File: src/rtl/spif_pkt_pkg.sv
`default_nettype none
// ============================================================================
// Module      : spif_pkt_pkg
// Description : Shared SpiNNaker packet layout: header bit positions, key and
//               payload slices, multicast type code and a parity helper.
//               Used by both the packet assembler and disassembler.
// Revision    : 1.0 - initial release
// ============================================================================
package spif_pkt_pkg;

    localparam int PKT_BITS_DEFAULT = 72;

    // Header bit positions
    localparam int PTY_BIT = 0;
    localparam int PLD_BIT = 1;
    localparam int TYP_MSB = 7;
    localparam int TYP_LSB = 6;

    // Field slice bounds within the packet
    localparam int HDR_MSB = 7;
    localparam int HDR_LSB = 0;
    localparam int KEY_MSB = 39;
    localparam int KEY_LSB = 8;
    localparam int PLD_MSB = 71;
    localparam int PLD_LSB = 40;

    localparam logic [1:0] PKT_TYPE_MC = 2'b00;

    // Odd parity over header and key, plus payload only when it is present
    function automatic logic pkt_parity_ok(input logic [PKT_BITS_DEFAULT-1:0] pkt);
        logic w_pld_par;
        w_pld_par = pkt[PLD_BIT] & (^pkt[PLD_MSB:PLD_LSB]);
        return (^pkt[HDR_MSB:HDR_LSB]) ^ (^pkt[KEY_MSB:KEY_LSB]) ^ w_pld_par;
    endfunction

endpackage
`default_nettype wire

File: src/rtl/sat_cntr.sv
`default_nettype none
// ============================================================================
// Module      : sat_cntr
// Description : Saturating up-counter with synchronous clear. Clear wins
//               over a coincident increment; the count sticks at all-ones.
// Revision    : 1.0 - initial release
// ============================================================================
module sat_cntr #(
    parameter int WIDTH = 32
) (
    input  logic             clk,
    input  logic             reset_n,
    input  logic             clr_in,
    input  logic             inc_in,
    output logic [WIDTH-1:0] count_out
);

    localparam logic [WIDTH-1:0] C_ONE = {{(WIDTH-1){1'b0}}, 1'b1};

    logic [WIDTH-1:0] r_count;

    // Count increments, holding at the maximum value; clear has priority
    always_ff @(posedge clk or negedge reset_n) begin
        if (!reset_n) begin
            r_count <= '0;
        end else if (clr_in) begin
            r_count <= '0;
        end else if (inc_in && (r_count != {WIDTH{1'b1}})) begin
            r_count <= r_count + C_ONE;
        end
    end

    assign count_out = r_count;

endmodule
`default_nettype wire

File: src/rtl/pkt_disassembler.sv
`default_nettype none
// ============================================================================
// Module      : pkt_disassembler
// Description : Receive-side SpiNNaker packet disassembler. Checks parity and
//               type of each accepted packet, forwards multicast key/payload
//               as events through an output register plus one park slot, and
//               counts forwarded, parity-error and non-multicast packets.
// Revision    : 1.0 - initial release
// ============================================================================
module pkt_disassembler
    import spif_pkt_pkg::*;
#(
    parameter int PACKET_BITS = spif_pkt_pkg::PKT_BITS_DEFAULT,
    parameter int CNT_BITS    = 32
) (
    input  logic                   clk,
    input  logic                   reset_n,
    input  logic                   cnt_clr_in,
    input  logic [PACKET_BITS-1:0] pkt_data_in,
    input  logic                   pkt_vld_in,
    output logic                   pkt_rdy_out,
    output logic [31:0]            evt_key_out,
    output logic [31:0]            evt_pld_out,
    output logic                   evt_pld_vld_out,
    output logic                   evt_vld_out,
    input  logic                   evt_rdy_in,
    output logic [CNT_BITS-1:0]    pkt_cnt_out,
    output logic [CNT_BITS-1:0]    par_err_cnt_out,
    output logic [CNT_BITS-1:0]    typ_drp_cnt_out
);

    // Classification of the packet on the input bus
    logic        w_acc;
    logic        w_par_ok;
    logic        w_is_mc;
    logic        w_fwd;
    logic        w_par_err;
    logic        w_typ_drp;
    logic        w_out_busy;
    logic        w_park_now;
    logic [31:0] w_key;
    logic [31:0] w_pld;
    logic        w_pldv;

    // Output register, park slot and ready flag
    logic [31:0] r_evt_key;
    logic [31:0] r_evt_pld;
    logic        r_evt_pldv;
    logic        r_evt_vld;
    logic [31:0] r_park_key;
    logic [31:0] r_park_pld;
    logic        r_park_pldv;
    logic        r_parked;
    logic        r_pkt_rdy;

    assign w_acc      = pkt_vld_in && r_pkt_rdy;
    assign w_par_ok   = pkt_parity_ok(pkt_data_in);
    assign w_is_mc    = (pkt_data_in[TYP_MSB:TYP_LSB] == PKT_TYPE_MC);
    assign w_par_err  = w_acc && !w_par_ok;
    assign w_typ_drp  = w_acc && w_par_ok && !w_is_mc;
    assign w_fwd      = w_acc && w_par_ok && w_is_mc;

    assign w_pldv     = pkt_data_in[PLD_BIT];
    assign w_key      = pkt_data_in[KEY_MSB:KEY_LSB];
    assign w_pld      = w_pldv ? pkt_data_in[PLD_MSB:PLD_LSB] : 32'h0;

    // Output is stalled when an event is being offered and not taken
    assign w_out_busy = r_evt_vld && !evt_rdy_in;
    assign w_park_now = w_fwd && w_out_busy;

    // Event handshake: load output directly when free, otherwise park; drain
    // the park slot as soon as the output frees up
    always_ff @(posedge clk or negedge reset_n) begin
        if (!reset_n) begin
            r_pkt_rdy   <= 1'b0;
            r_evt_vld   <= 1'b0;
            r_evt_key   <= 32'h0;
            r_evt_pld   <= 32'h0;
            r_evt_pldv  <= 1'b0;
            r_park_key  <= 32'h0;
            r_park_pld  <= 32'h0;
            r_park_pldv <= 1'b0;
            r_parked    <= 1'b0;
        end else begin
            // Ready drops only while the park slot is (or is about to be) held
            r_pkt_rdy <= !((r_parked && w_out_busy) || w_park_now);
            r_evt_vld <= w_out_busy || r_parked || w_fwd;

            if (w_out_busy) begin
                if (w_fwd) begin
                    r_park_key  <= w_key;
                    r_park_pld  <= w_pld;
                    r_park_pldv <= w_pldv;
                    r_parked    <= 1'b1;
                end
            end else if (r_parked) begin
                r_evt_key  <= r_park_key;
                r_evt_pld  <= r_park_pld;
                r_evt_pldv <= r_park_pldv;
                r_parked   <= w_fwd;
                if (w_fwd) begin
                    r_park_key  <= w_key;
                    r_park_pld  <= w_pld;
                    r_park_pldv <= w_pldv;
                end
            end else if (w_fwd) begin
                r_evt_key  <= w_key;
                r_evt_pld  <= w_pld;
                r_evt_pldv <= w_pldv;
            end
        end
    end

    assign pkt_rdy_out     = r_pkt_rdy;
    assign evt_vld_out     = r_evt_vld;
    assign evt_key_out     = r_evt_key;
    assign evt_pld_out     = r_evt_pld;
    assign evt_pld_vld_out = r_evt_pldv;

    sat_cntr #(.WIDTH(CNT_BITS)) u_pkt_cnt (
        .clk       (clk),
        .reset_n   (reset_n),
        .clr_in    (cnt_clr_in),
        .inc_in    (w_fwd),
        .count_out (pkt_cnt_out)
    );

    sat_cntr #(.WIDTH(CNT_BITS)) u_par_err_cnt (
        .clk       (clk),
        .reset_n   (reset_n),
        .clr_in    (cnt_clr_in),
        .inc_in    (w_par_err),
        .count_out (par_err_cnt_out)
    );

    sat_cntr #(.WIDTH(CNT_BITS)) u_typ_drp_cnt (
        .clk       (clk),
        .reset_n   (reset_n),
        .clr_in    (cnt_clr_in),
        .inc_in    (w_typ_drp),
        .count_out (typ_drp_cnt_out)
    );

endmodule
`default_nettype wire

File: config.mk
export PLATFORM = asap7
export DESIGN_NAME = pkt_disassembler
export DESIGN_NICKNAME = d
export VERILOG_FILES = /design/src/rtl/spif_pkt_pkg.sv /design/src/rtl/sat_cntr.sv /design/src/rtl/pkt_disassembler.sv
export SDC_FILE = /design/constraint.sdc
export NUM_CORES = 1
export LEC_CHECK = 0
export BUFFER_PORTS_ARGS = -buffer_cell BUFx4_ASAP7_75t_R
export CORE_MARGIN = 1
export CORE_UTILIZATION = 43
export CORNER = TC
export DETAILED_ROUTE_END_ITERATION = 12
export PLACE_DENSITY = 0.64
export SKIP_CTS_REPAIR_TIMING = 1
export SLEW_MARGIN = 20
export SYNTH_ARGS = -nofsm -noshare
export SYNTH_HDL_FRONTEND = slang
export SYNTH_SLANG_ARGS = --single-unit
File: constraint.sdc
# times in ps, capacitances in fF
create_clock -name clk -period 960 [get_ports clk]
set_input_delay 144 -clock clk [delete_from_list [all_inputs] [get_ports clk]]
set_output_delay 144 -clock clk [all_outputs]
set_load 3 [all_outputs]
# After elaboration in Yosys (flattened, before gate mapping)
# Index checks and enable logic that the tools add are counted.
dict set report word_totals {
  output_inout_bits 163
  regBits 229
  wordCells 76
}
dict set report op_classes {
  reduce_logical 28
  mux 25
  add_sub_neg 3
  eq_ne 4
  n_bitwise 4
}
# op count
set op_table {}
lappend op_table {{32-bit two-way mux} 17}
lappend op_table {{32-bit by 1-bit adder with 32-bit output (second input constant)} 3}
lappend op_table {{32-bit inequality test (second input constant)} 3}
lappend op_table {{32-bit parity} 2}
lappend op_table {{1-bit logical AND} 11}
lappend op_table {{2-bit nonzero test} 5}
lappend op_table {{1-bit two-way mux} 8}
lappend op_table {{8-bit parity} 1}
lappend op_table {{1-bit zero test} 4}
lappend op_table {{1-bit logical OR} 3}
lappend op_table {{2-bit zero test} 1}
lappend op_table {{2-bit by 1-bit inequality test with 1-bit output (second input constant)} 1}
lappend op_table {{2-bit AND reduction} 1}
lappend op_table {{1-bit bitwise XOR} 2}
lappend op_table {{1-bit bitwise AND} 1}
lappend op_table {{1-bit NOT} 1}

# Longest topological paths before layout
# Gate-level depths: netlist of run 1.
dict set report depth {
  ltp_word 8
  mapped_depth 12
}

# Cells and area by module
# A second synthesis of run 1 with hierarchy kept.
dict set report unflattened {
  hier_cells 1473
  hier_area_um2 207.809
}
# module area_per_inst_um2 seq_area_each_um2 instances cells_per_inst
set modules_own_cells {}
lappend modules_own_cells {pkt_disassembler 118.360 50.418 1 819}
lappend modules_own_cells {sat_cntr 29.816 12.131 3 218}

# Worst setup path before layout of run 1
# No wires, ideal clock.
dict set report synth_path {
  path_kind {in2reg}
  start {input port pkt_data_in[18]}
  end {register r_evt_key[10] (netlist: evt_key_out[10])}
  required_ps 934.2
  stages 12
  t_arrival_ps 520.8
  path_slack_ps 413.4
  path_cell_list {XOR2x2 XNOR2x2 XNOR2x2 XNOR2x2 XNOR2x2 XNOR2x2 XNOR2x2 NAND2x1 AO21x1 BUFx2 BUFx2 AOI21x1}
}
dict set report synth_between {
  elab_chain_cells 7
}
# element line_no
set synth_rtl {}
lappend synth_rtl {{start, declared} pkt_disassembler.sv:19} ;# input logic [PACKET_BITS-1:0] pkt_data_in,
lappend synth_rtl {{32-bit parity} spif_pkt_pkg.sv:33} ;# return (^pkt[HDR_MSB:HDR_LSB]) ^ (^pkt[KEY_MSB:KEY_LSB]) ^ w_pld_par;
lappend synth_rtl {{1-bit bitwise XOR (2 in a row)} spif_pkt_pkg.sv:33}
lappend synth_rtl {{1-bit logical AND (2 in a row)} pkt_disassembler.sv:61} ;# assign w_fwd = w_acc && w_par_ok && w_is_mc;
lappend synth_rtl {{2-bit nonzero test (no source line)} --}
lappend synth_rtl {{2-bit AND reduction (no source line)} --}
lappend synth_rtl {{end signal, assigned} pkt_disassembler.sv:97} ;# r_evt_key <= r_park_key;
lappend synth_rtl {{end signal, assigned} pkt_disassembler.sv:107} ;# r_evt_key <= w_key;
lappend synth_rtl {{end, declared} pkt_disassembler.sv:46} ;# logic [31:0] r_evt_key;
# Several ways; a longest one is shown, not always the timed one. The select of a mux whose other input is x is not followed.
# A chain may end at the register's enable or synchronous reset.

# Worst setup path after layout of run 1
dict set report layout_path {
  start {input port pkt_data_in[1]}
  end {register r_evt_pld[6] (netlist: evt_pld_out[6])}
}
dict set report layout_between {
  elab_chain_cells 7
}
# element line_no
set layout_rtl {}
lappend layout_rtl {{8-bit parity} spif_pkt_pkg.sv:33}
lappend layout_rtl {{1-bit bitwise XOR (2 in a row)} spif_pkt_pkg.sv:33}
lappend layout_rtl {{1-bit logical AND (2 in a row)} pkt_disassembler.sv:61}
lappend layout_rtl {{2-bit nonzero test (no source line)} --}
lappend layout_rtl {{2-bit AND reduction (no source line)} --}
lappend layout_rtl {{end signal, assigned} pkt_disassembler.sv:98} ;# r_evt_pld <= r_park_pld;
lappend layout_rtl {{end signal, assigned} pkt_disassembler.sv:108} ;# r_evt_pld <= w_pld;
lappend layout_rtl {{end, declared} pkt_disassembler.sv:47} ;# logic [31:0] r_evt_pld;
# Several ways; a longest one is shown, not always the timed one. The select of a mux whose other input is x is not followed.

==> run summary, run 1 <==
Reg power frac = 35.1%
crit-path cells = BUFx4 > XNOR2x2 > XNOR2x2 > XNOR2x2 > XNOR2x2 > XNOR2x2 > XNOR2x2 > XNOR2x2 > NAND2x1 > AO21x2 > BUFx6f > AOI21x1
Sw Ratio = 37.2%
Post-synth top flop = DFFASRHQNx1
final wirelength = 4.03 mm
Worst-path clk slew = 16 ps
syn avg cell area = 0.143 µm²
Worst Hold Class = in2async
multi-input logic area = 78.7 µm²
Die ar. = 508 µm²
dpl ws = 216 ps
worst reg2reg path endpoint = u_typ_drp_cnt.count_out[8]
DRT M2 WL = 1.52 mm
area growth from synthesis to layout = 24.0%
Worst VDD drop = 2.46 mV
Overflow after GRT = 0
TritonCTS clock tree = built
Top Metal Used = M5
CP max stage cell = AO21x2
worst-case headroom to the max-slew limit = 20.9%
post-DR wirelength/cell = 2.15 µm
worst-path maximum fanout = 68
GPL Wtd Cong = 0.572
status = finished clean
final instance area = 225 µm²
first-pass GRT wire length = 6.32 mm
M4 routed WL = 389 µm
TNS Setup = 0 ps
Critical Path AT = 739 ps
Std-Cell Rows = 75
Final Hold Viols = 0
Synth Instances = 1267
share of layout cells above drive strength 1 = 32.9%
DIE HEIGHT = 22.5 µm
Cell Area, Placed = 216 µm²
Synthesis Warnings = 1
Top delay family on crit path = XOR/XNOR gates
#FFs+latches synth = 229
Tcrit/Tclk final = 67.4%
RSZ-0062 raised after global routing = false
pin count of the biggest net entering global routing = 135
Initial DRC Count = 293
post-detailed-route count of antenna-violating nets = 0
DRC = 0
RR Startpoint = u_typ_drp_cnt.count_out[11]
clock share of power = 23.3%
worst-margin pin slew = 253 ps
Req. time, crit path = 1052 ps
Final Skew = 8.06 ps
Initial Utilization = 43.7%
Num CTS Buffers = 29
CP bufs+invs = 2
Yosys cell types = 24
H-Tree Depth = 1
P_leak = 182 nW
Period minus WS final = 647 ps
Ports = 240
port bufs = 239
Clock Path Buffers = 3
Critical Path Source = pkt_data_in[1]
fmax = 1550 MHz
Final setup viols = 0
M3 WL = 1.95 mm
worst skew pair latency = 103 ps
Pins Over Slew Limit = 0
Filler cells = 2237
FF/Latch Area = 86.8 µm²
kind of critical path = in2reg
die width = 22.5 µm
DR vias = 13067
CP endpoint kind = flip-flop
startpoint types = primary input
core area = 414 µm²
Pwr Total = 1.08 mW
synthesized area = 181 µm²
maxcap violations = 0
crit path capture = evt_pld_out[6]
net count reported at finish = 1777
Pre-antenna DRT Iters = 4
R2R Setup Slk = 359 ps
GRT Overall Usage = 9.38%
PD cells = 4830 nW/µm²
DP HPWL = 2.76 mm
Sink Count = 229
Pint = 0.682 mW
R2R cell count = 10
antenna diode count = 0
NetSw = 0.403 mW
Root Driver = BUFx4
CP peak stage delay = 100 ps
Combinational Power Share = 41.7%
Worst path most repeated cell = XNOR2x2
vias per cell = 6.98
sequential-to-total area share from yosys stat = 47.9%
fin worst setup slack = 313 ps
async set-reset flop share out of synthesis = 100%
Critical Path Stages = 12
vias in the first global route = 12117
## flip-flops by register name (all words and copies together) (netlist names)
| register | flops |
|---|---|
| evt_key_out | 32 |
| evt_pld_out | 32 |
| evt_pld_vld_out | 1 |
| evt_vld_out | 1 |
| pkt_rdy_out | 1 |
| r_park_key | 32 |
| r_park_pld | 32 |
| r_park_pldv | 1 |
| r_parked | 1 |
| u_par_err_cnt.count_out | 32 |
| u_pkt_cnt.count_out | 32 |
| u_typ_drp_cnt.count_out | 32 |
## cell usage in the layout, fill, tap and decap left out
master | Yosys | final
BUFx4 | 0 | 241
INVx1 | 237 | 236
DFFASRHQNx1 | 229 | 229
TIEHIx1 | 1 | 229
AND3x1 | 107 | 107
NAND2x1 | 90 | 90
XNOR2x2 | 89 | 89
OA211x2 | 83 | 83
AOI21x1 | 75 | 75
OR4x1 | 44 | 44
OAI21x1 | 41 | 41
OR3x1 | 40 | 40
OA21x2 | 38 | 38
AO21x1 | 37 | 36
BUFx8 | 0 | 36
AND2x2 | 28 | 28
OR2x2 | 18 | 18
OR5x1 | 17 | 17
XOR2x2 | 8 | 8
BUFx2 | 73 | 8
NOR2x1 | 5 | 5
BUFx10 | 0 | 4
NOR3x1 | 3 | 3
BUFx6f | 0 | 3
BUFx24 | 0 | 3
INVx3 | 0 | 2
AOI211x1 | 1 | 1
OAI22x1 | 1 | 1
MAJx2 | 1 | 1
AO21x2 | 0 | 1
OA31x2 | 1 | 1
INVx2 | 0 | 1
INVx4 | 0 | 1
BUFx3 | 0 | 1
## cell type report
cell class / instances / share of cell area (%)
sequential: 229 / 38.6
tap: 150 / 1.95
clock inverter: 3 / 0.104
inverter: 237 / 4.62
timing repair buffer: 247 / 11.8
tie: 229 / 4.46
multi-input combinational: 727 / 35.0
clock buffer: 49 / 3.38
## cells in the mapped netlist (3+ instances only)
master / n / area share (%)
XOR2x2: 8 / 0.71
NOR2x1: 5 / 0.24
AO21x1: 37 / 1.8
OA21x2: 38 / 2.1
NOR3x1: 3 / 0.27
INVx1: 237 / 5.7
OR4x1: 44 / 2.5
AOI21x1: 75 / 4.8
DFFASRHQNx1: 229 / 48
XNOR2x2: 89 / 7.9
AND3x1: 107 / 5.2
AND2x2: 28 / 1.4
OR3x1: 40 / 1.9
BUFx2: 73 / 2.9
NAND2x1: 90 / 4.3
OA211x2: 83 / 5.3
OR2x2: 18 / 0.87
OAI21x1: 41 / 2.6
OR5x1: 17 / 1.1
## worst min path at each step
stage | from | to | slack [ps] | depth (start not counted)
after detailed placement | evt_key_out[18] | evt_key_out[18] | 58 | 1
final | reset_n | u_typ_drp_cnt.count_out[3] | 39 | 1
after CTS | reset_n | u_typ_drp_cnt.count_out[3] | 43 | 1
after global routing | reset_n | u_typ_drp_cnt.count_out[2] | 33 | 1
after floorplan | evt_pld_vld_out | evt_pld_vld_out | 56 | 1
after global placement | evt_key_out[9] | evt_key_out[9] | 58 | 1
## metrics by stage
step           hold slack, ps  utilization (%)  instances
2_1_floorplan            56.0                -       1495
3_3_place_gp             57.9             52.0       1816
3_5_place_dp             58.1             52.0       1816
4_1_cts                  42.8             53.9       1868
5_1_grt                  32.6             54.2       1871
6_report                 39.4             54.2       1871
## layer usage
layer | track usage [%] | vias up
M1 | - | 4799
M2 | 22.1 | 7307
M3 | 18.7 | 783
M4 | 2.57 | 178
M5 | 2.66 | 0
M6 | 0 | 0
M7 | 0 | -
## power groups by stage
stage               logic [mW]  clock network (mW)  registers, mW
floorplan                0.344                   0          0.378
global placement         0.450                   0          0.385
detailed placement       0.453                   0          0.385
CTS                      0.454               0.256          0.381
global route             0.475               0.266          0.385
finish                   0.452               0.252          0.380
## logic make-up (layout without fill, tap and decap cells)
group           after synthesis  after routing  share of synthesized area, %
flops                       229            229                          47.9
other cells                   1            229                        0.0241
compound gates              277            277                          17.0
simple gates                352            352                          17.7
buf+inv                     310            536                          8.66
fa+ha+maj                     1              1                        0.0724
xor+xnor                     97             97                          8.58
## worst reg2reg max path, stage by stage (launching register included)
cell and delay (ps):
DFFASRHQNx1 73, OR5x1 66, OR3x1 48, OR4x1 49, OR5x1 61, OR3x1 40, OR3x1 33, NAND2x1 54
OR3x1 86, XNOR2x2 49, AND2x2 20
Note: power is estimated with default switching activity, not from simulation.
==> run 2: changes to the inputs <==
--- a/config.mk
+++ b/config.mk
@@ -5,12 +5,13 @@
 export SDC_FILE = /design/constraint.sdc
 export NUM_CORES = 1
 export LEC_CHECK = 0
+export ABC_AREA = 1
 export BUFFER_PORTS_ARGS = -buffer_cell BUFx4_ASAP7_75t_R
 export CORE_MARGIN = 1
 export CORE_UTILIZATION = 43
 export CORNER = TC
 export DETAILED_ROUTE_END_ITERATION = 12
-export PLACE_DENSITY = 0.64
+export PLACE_DENSITY = 0.63
 export SKIP_CTS_REPAIR_TIMING = 1
 export SLEW_MARGIN = 20
 export SYNTH_ARGS = -nofsm -noshare
==> constraint.sdc (replaced) <==
# times in ps, capacitances in fF
create_clock -name clk -period 660 [get_ports clk]
set_input_delay 99 -clock clk [delete_from_list [all_inputs] [get_ports clk]]
set_output_delay 99 -clock clk [all_outputs]
set_load 3 [all_outputs]
==> run 2 against run 1 <==
Effect of this change:
- cell count increased by 18%
- sequential power is 28% higher
- global-route usage grew 0.13 points
- via count rose by 13%
- clock power increased by 25%
- flip-flop and latch count is the same
- critical path type unchanged
- critical endpoint is now r_park_key[9]
- largest cell class is now multi-input combinational cells
==> run summary, run 2 <==
area growth from synthesis to layout = 19.5% (was 24.0%)
Final Skew = 7.31 ps (was 8.06 ps)
Root Driver = BUFx8 (was BUFx4)
Ports = 240 (unchanged)
Final setup viols = 0 (unchanged)
TNS Setup = 0 ps (unchanged)
DR vias = 14783 (was 13067)
Die ar. = 588 µm² (was 508 µm²)
DIE HEIGHT = 24.3 µm (was 22.5 µm)
Synth top cells by count = INVx1, OAI21x1, DFFASRHQNx1 (was INVx1, DFFASRHQNx1, AND3x1)
Final Hold Viols = 0 (unchanged)
Sink Count = 229 (unchanged)
most common cell after layout, fill and taps aside = INVx1 (was BUFx4)
TritonCTS clock tree = built (unchanged)
Pre-antenna DRT Iters = 3 (was 4)
#FFs+latches synth = 229 (unchanged)
Pwr Total = 1.52 mW (was 1.08 mW)
post-synthesis xor/xnor area fraction = 6.55% (was 8.58%)
P_leak = 198 nW (was 182 nW)
async set-reset flop share out of synthesis = 100% (unchanged)
simple-gate share of the synthesized area = 20.6% (was 17.7%)
RSZ-0062 raised after global routing = false (unchanged)
maxcap violations = 0 (unchanged)
net count reported at finish = 2116 (was 1777)
vias in the first global route = 13827 (was 12117)
antenna diode count = 0 (unchanged)
worst-path maximum fanout = 79 (was 68)
Pins Over Slew Limit = 0 (unchanged)
post-DR wirelength/cell = 2.10 µm (was 2.15 µm)
Tcrit/Tclk final = 76.7%
first-pass GRT wire length = 7.27 mm (was 6.32 mm)
DP HPWL = 3.30 mm (was 2.76 mm)
port bufs = 239 (unchanged)
vias per cell = 6.69 (was 6.98)
worst-case headroom to the max-slew limit = 33.6% (was 20.9%)
die width = 24.3 µm (was 22.5 µm)
Compound-Gate Fraction of Synth Area = 22.9% (was 17.0%)
H-Tree Depth = 1 (unchanged)
Post-synth top flop = DFFASRHQNx1 (unchanged)
synthesized area = 213 µm² (was 181 µm²)
Overflow after GRT = 0 (unchanged)
most frequent cells in the layout = INVx1, OAI21x1, BUFx4, DFFASRHQNx1, TIEHIx1 (was BUFx4, INVx1, DFFASRHQNx1, TIEHIx1, AND3x1)
Synth Instances = 1614 (was 1267)
GPL Wtd Cong = 0.556 (was 0.572)
worst skew pair latency = 83 ps (was 103 ps)
fmax = 1970 MHz
sequential-to-total area share from yosys stat = 40.7% (was 47.9%)
Period minus WS final = 506 ps
Num CTS Buffers = 15 (was 29)
Yosys cell types = 34 (was 24)
Critical Path AT = 560 ps (was 739 ps)
Worst VDD drop = 2.19 mV (was 2.46 mV)
most frequent cell after synthesis = INVx1 (unchanged)
Worst Hold Class = in2async (unchanged)
Clock Path Buffers = 3 (unchanged)
pin count of the biggest net entering global routing = 131 (was 135)
Initial Utilization = 43.4% (was 43.7%)
Initial DRC Count = 262 (was 293)
Filler cells = 2699 (was 2237)
Worst-path clk slew = 18 ps (was 16 ps)
DRC = 0 (unchanged)
Synthesis Warnings = 1 (unchanged)
CP endpoint kind = flip-flop (unchanged)
cell taking the most area after synthesis = DFFASRHQNx1 (unchanged)
startpoint types = primary input (unchanged)
share of layout cells above drive strength 1 = 21.2% (was 32.9%)
GRT Overall Usage = 9.51% (was 9.38%)
kind of critical path = in2reg (unchanged)
worst-margin pin slew = 213 ps (was 253 ps)
PD cells = 5990 nW/µm² (was 4830 nW/µm²)
final wirelength = 4.65 mm (was 4.03 mm)
status = finished clean (unchanged)
post-synthesis adder-cell area fraction = 0% (was 0.0724%)
Std-Cell Rows = 82 (was 75)
Synth top area share = 40.7% (was 47.9%)
syn avg cell area = 0.132 µm² (was 0.143 µm²)
main combinational cell family by area after synthesis = compound AO/OA/AOI/OAI gates (was simple AND/OR/NAND/NOR gates)
core area = 491 µm² (was 414 µm²)
top cells by area, synth = DFFASRHQNx1, OAI21x1, NAND2x1, NOR2x1, INVx1 (was DFFASRHQNx1, XNOR2x2, INVx1, OA211x2, AND3x1)
post-detailed-route count of antenna-violating nets = 0 (unchanged)
Req. time, crit path = 713 ps (was 1052 ps)
## run 2: cell count changes after synthesis, moves of 25 or more
cell | previous run | this run
OAI21x1 | 41 | 264
NOR2x1 | 5 | 156
NAND2x1 | 90 | 210
XNOR2x2 | 89 | 5
OA211x2 | 83 | 1
AND3x1 | 107 | 45
XOR2x2 | 8 | 70
AO21x1 | 37 | 92
INVx1 | 237 | 289
OR4x1 | 44 | 7
OR3x1 | 40 | 9
BUFx2 | 73 | 48
## run 2: path summary, 6_finish.rpt
path / cells after the start / start / slack [ps] / endpoint
max: 15 / pkt_data_in[35] / 154 / r_park_key[9]
max reg2reg: 13 / u_par_err_cnt.count_out[0] / 154 / u_par_err_cnt.count_out[26]
max in group asynchronous: 3 / reset_n / 472 / evt_vld_out
min reg2reg: 1 / u_par_err_cnt.count_out[4] / 58 / u_par_err_cnt.count_out[4]
min in group clk: 3 / pkt_data_in[28] / 46 / r_park_key[20]
min: 1 / reset_n / 7 / u_par_err_cnt.count_out[24]
## run 2: worst max-delay path: stages
cell and delay, ps:
BUFx4 23, XOR2x2 34, XOR2x2 27, XOR2x2 31, XOR2x1 31, INVx1 21, OAI21x1 25, NAND2x1 19
NOR2x1 18, OAI21x1 37, NOR2x2 28, NAND2x2 20, BUFx10 39, NAND2x1 27, OAI21x1 13
## run 2: cell type report
class,count,area [µm²],area share [%]
Tap cell,164,4.78,1.88
Inverter,291,12.8,5.02
Clock buffer,20,5.10,2.00
Sequential cell,229,86.8,34.1
Clock inverter,4,0.335,0.132
Multi-Input combinational cell,1011,106,41.8
Timing Repair Buffer,262,28.3,11.1
Tie cell,229,10.0,3.93
## run 2: power breakdown
group | internal, mW | switching [mW]
Combinational | 0.261 | 0.464
Sequential | 0.454 | 0.0317
Clock | 0.164 | 0.150
## run 2: cell families after synthesis
| kind of cell | after synthesis |
|---|---|
| other cells | 1 |
| compound gates | 445 |
| xor+xnor | 86 |
| simple gates | 480 |
| buf+inv | 373 |
| flops | 229 |
## run 2: routing by layer
metal	wire (µm)	track usage, %	part of all wire [%]
M2	1870	22.8	40
M3	2260	19.4	49
M4	340	1.93	7.3
M5	180	2.33	3.9
M6	0	0	0
M7	0	0	0
## run 2: per-stage QoR
step	instance area [µm²]	worst slack, ps	hold WS [ps]	util, %	instances
after CTS	253	154	34.9	51.5	2206
after global placement	247	109	57.0	50.3	2182
final	255	154	6.55	51.8	2210
after detailed placement	247	103	57.7	50.3	2182
after floorplan	223	187	54.9	-	1842
after global routing	255	130	2.92	51.8	2210
==> run 3: changes to the inputs <==
--- a/config.mk
+++ b/config.mk
@@ -5,13 +5,13 @@
 export SDC_FILE = /design/constraint.sdc
 export NUM_CORES = 1
 export LEC_CHECK = 0
-export ABC_AREA = 1
+export ABC_AREA = 0
 export BUFFER_PORTS_ARGS = -buffer_cell BUFx4_ASAP7_75t_R
 export CORE_MARGIN = 1
 export CORE_UTILIZATION = 43
 export CORNER = TC
 export DETAILED_ROUTE_END_ITERATION = 12
-export PLACE_DENSITY = 0.63
+export PLACE_DENSITY = 0.67
 export SKIP_CTS_REPAIR_TIMING = 1
 export SLEW_MARGIN = 20
 export SYNTH_ARGS = -nofsm -noshare
==> constraint.sdc (replaced) <==
# times in ps, capacitances in fF
create_clock -name clk -period 440 [get_ports clk]
set_input_delay 66 -clock clk [delete_from_list [all_inputs] [get_ports clk]]
set_output_delay 66 -clock clk [all_outputs]
set_load 3 [all_outputs]
==> run 3 against run 2 <==
Effect of this change:
- the run now ends with setup timing unresolved
- sequential share of layout area increased by 2.0 points
- cell count is 7.5% lower
- combinational power increased by 56%
- sequential power increased by 71%
- clock skew grew 1.3 ps
- worst setup slack lost 200 ps
- first-iteration DRC count fell by 12%
- largest cell class is now sequential cells
- highest routed layer unchanged
==> run summary, run 3 (synthesis results as in run 1) <==
maxcap violations = 0 (unchanged)
Filler cells = 2211 (was 2699)
final wirelength = 4.18 mm (was 4.65 mm)
TNS Setup = -1300 ps (was 0 ps)
Pwr Total = 2.49 mW (was 1.52 mW)
kind of critical path = reg2reg (was in2reg)
TritonCTS clock tree = built (unchanged)
CP endpoint kind = flip-flop (unchanged)
pin count of the biggest net entering global routing = 109 (was 131)
vias per cell = 6.80 (was 6.69)
Ports = 240 (unchanged)
GR Util M4 = 2.62% (was 1.93%)
worst-case headroom to the max-slew limit = 4.81% (was 33.6%)
Cell Area, Placed = 230 µm² (was 247 µm²)
P_leak = 211 nW (was 198 nW)
GRT busiest layer = M2 (unchanged)
most frequent cells in the layout = BUFx4, INVx1, DFFASRHQNx1, TIEHIx1, BUFx3 (was INVx1, OAI21x1, BUFx4, DFFASRHQNx1, TIEHIx1)
final instance area = 240 µm² (was 255 µm²)
status = finished, violations left (was finished clean)
worst-path maximum fanout = 4 (was 79)
GRT Overall Usage = 9.70% (was 9.51%)
Initial Utilization = 43.7% (was 43.4%)
Pre-antenna DRT Iters = 3 (unchanged)
post-DR wirelength/cell = 2.05 µm (was 2.10 µm)
most common cell after layout, fill and taps aside = BUFx4 (was INVx1)
PD cells = 10400 nW/µm² (was 5990 nW/µm²)
Die ar. = 508 µm² (was 588 µm²)
Clock Path Buffers = 3 (unchanged)
worst-margin pin slew = 305 ps (was 213 ps)
fmax = 2060 MHz
Final Skew = 8.61 ps (was 7.31 ps)
antenna diode count = 0 (unchanged)
Initial DRC Count = 230 (was 262)
fin worst setup slack = -44.7 ps (was 154 ps)
Critical Path AT = 566 ps (was 560 ps)
DR vias = 13913 (was 14783)
net count reported at finish = 1954 (was 2116)
port bufs = 239 (unchanged)
first-pass GRT wire length = 6.53 mm (was 7.27 mm)
area growth from synthesis to layout = 32.6% (was 19.5%)
failing checks = setup timing
core area = 414 µm² (was 491 µm²)
M2 Use GR = 22.8% (about the same)
Overflow after GRT = 0 (unchanged)
RSZ-0062 raised after global routing = true (was false)
Min Hold Slack = 7.83 ps (was 6.55 ps)
DRC = 0 (unchanged)
Worst VDD drop = 4.33 mV (was 2.19 mV)
DP HPWL = 3.06 mm (was 3.30 mm)
Req. time, crit path = 521 ps (was 713 ps)
H-Tree Depth = 1 (unchanged)
Root Driver = BUFx4 (was BUFx8)
Num CTS Buffers = 28 (was 15)
Period minus WS final = 485 ps
DIE HEIGHT = 22.5 µm (was 24.3 µm)
FF/Latch Area = 86.8 µm² (unchanged)
placed cell count = 1970 (was 2182)
GR Util M3 = 19.7% (was 19.4%)
worst skew pair latency = 102 ps (was 83 ps)
die width = 22.5 µm (was 24.3 µm)
Worst-path clk slew = 16 ps (was 18 ps)
Non-Filler Instances = 2045 (was 2210)
Final Hold Viols = 0 (unchanged)
Pins Over Slew Limit = 0 (unchanged)
Std-Cell Rows = 75 (was 82)
Final setup viols = 55 (was 0)
post-detailed-route count of antenna-violating nets = 0 (unchanged)
multi-input logic area = 79.1 µm² (was 106 µm²)
Tcrit/Tclk final = 110%
startpoint types = flip-flop (was primary input)
GPL Wtd Cong = 0.565 (was 0.556)
share of layout cells above drive strength 1 = 39.5% (was 21.2%)
Worst Hold Class = in2reg (was in2async)
Sink Count = 229 (unchanged)
vias in the first global route = 12751 (was 13827)
-- run 3: power by group --
group / switching, mW / leakage (nW) / total, mW / internal [mW]
clock network: 0.218 / 9.71 / 0.527 / 0.308
logic: 0.577 / 163 / 1.13 / 0.554
registers: 0.114 / 37.7 / 0.830 / 0.716
total: 0.909 / 211 / 2.49 / 1.58
-- run 3: worst paths after layout --
path	start	to	slack, ps	cells past startpoint
max	u_pkt_cnt.count_out[1]	u_pkt_cnt.count_out[29]	-45	10
min	pkt_data_in[69]	r_park_pld[29]	8	3
max reg2reg	u_pkt_cnt.count_out[1]	u_pkt_cnt.count_out[29]	-45	10
min reg2reg	evt_pld_vld_out	evt_pld_vld_out	57	1
max in group asynchronous	reset_n	evt_pld_out[23]	295	4
min in group asynchronous	reset_n	r_park_pld[30]	14	3
-- run 3: area by class of cell --
| cell class | count | share of cell area (%) |
|---|---|---|
| Timing Repair Buffer | 425 | 17.6 |
| Clock buffer | 47 | 3.02 |
| Clock inverter | 1 | 0.0303 |
| Tap cell | 150 | 1.82 |
| Multi-Input combinational cell | 727 | 32.9 |
| Tie cell | 229 | 4.17 |
| Sequential cell | 229 | 36.1 |
| Inverter | 237 | 4.33 |
-- run 3: routing by layer --
layer	vias to the layer above	wire [µm]
M7	-	0
M6	0	0
M5	0	151
M4	172	425
M3	882	2060
M2	7709	1550
M1	5150	-
-- run 3: stage by stage --
step | setup WS (ps) | util, %
after floorplan | -66.0 | -
after global placement | -62.8 | 55.5
after detailed placement | -64.0 | 55.5
after CTS | -64.7 | 57.2
after global routing | -54.7 | 58.0
final | -44.7 | 58.0
-- run 3: critical path, cell delays in order, from the launching register on --
cell and delay, ps:
DFFASRHQNx1 62, OR4x1 49, OR5x1 56, OR2x2 33
OR5x1 44, OR4x1 41, OR3x1 39, OR5x1 41
OR4x1 37, OR5x1 49, AOI21x1 14
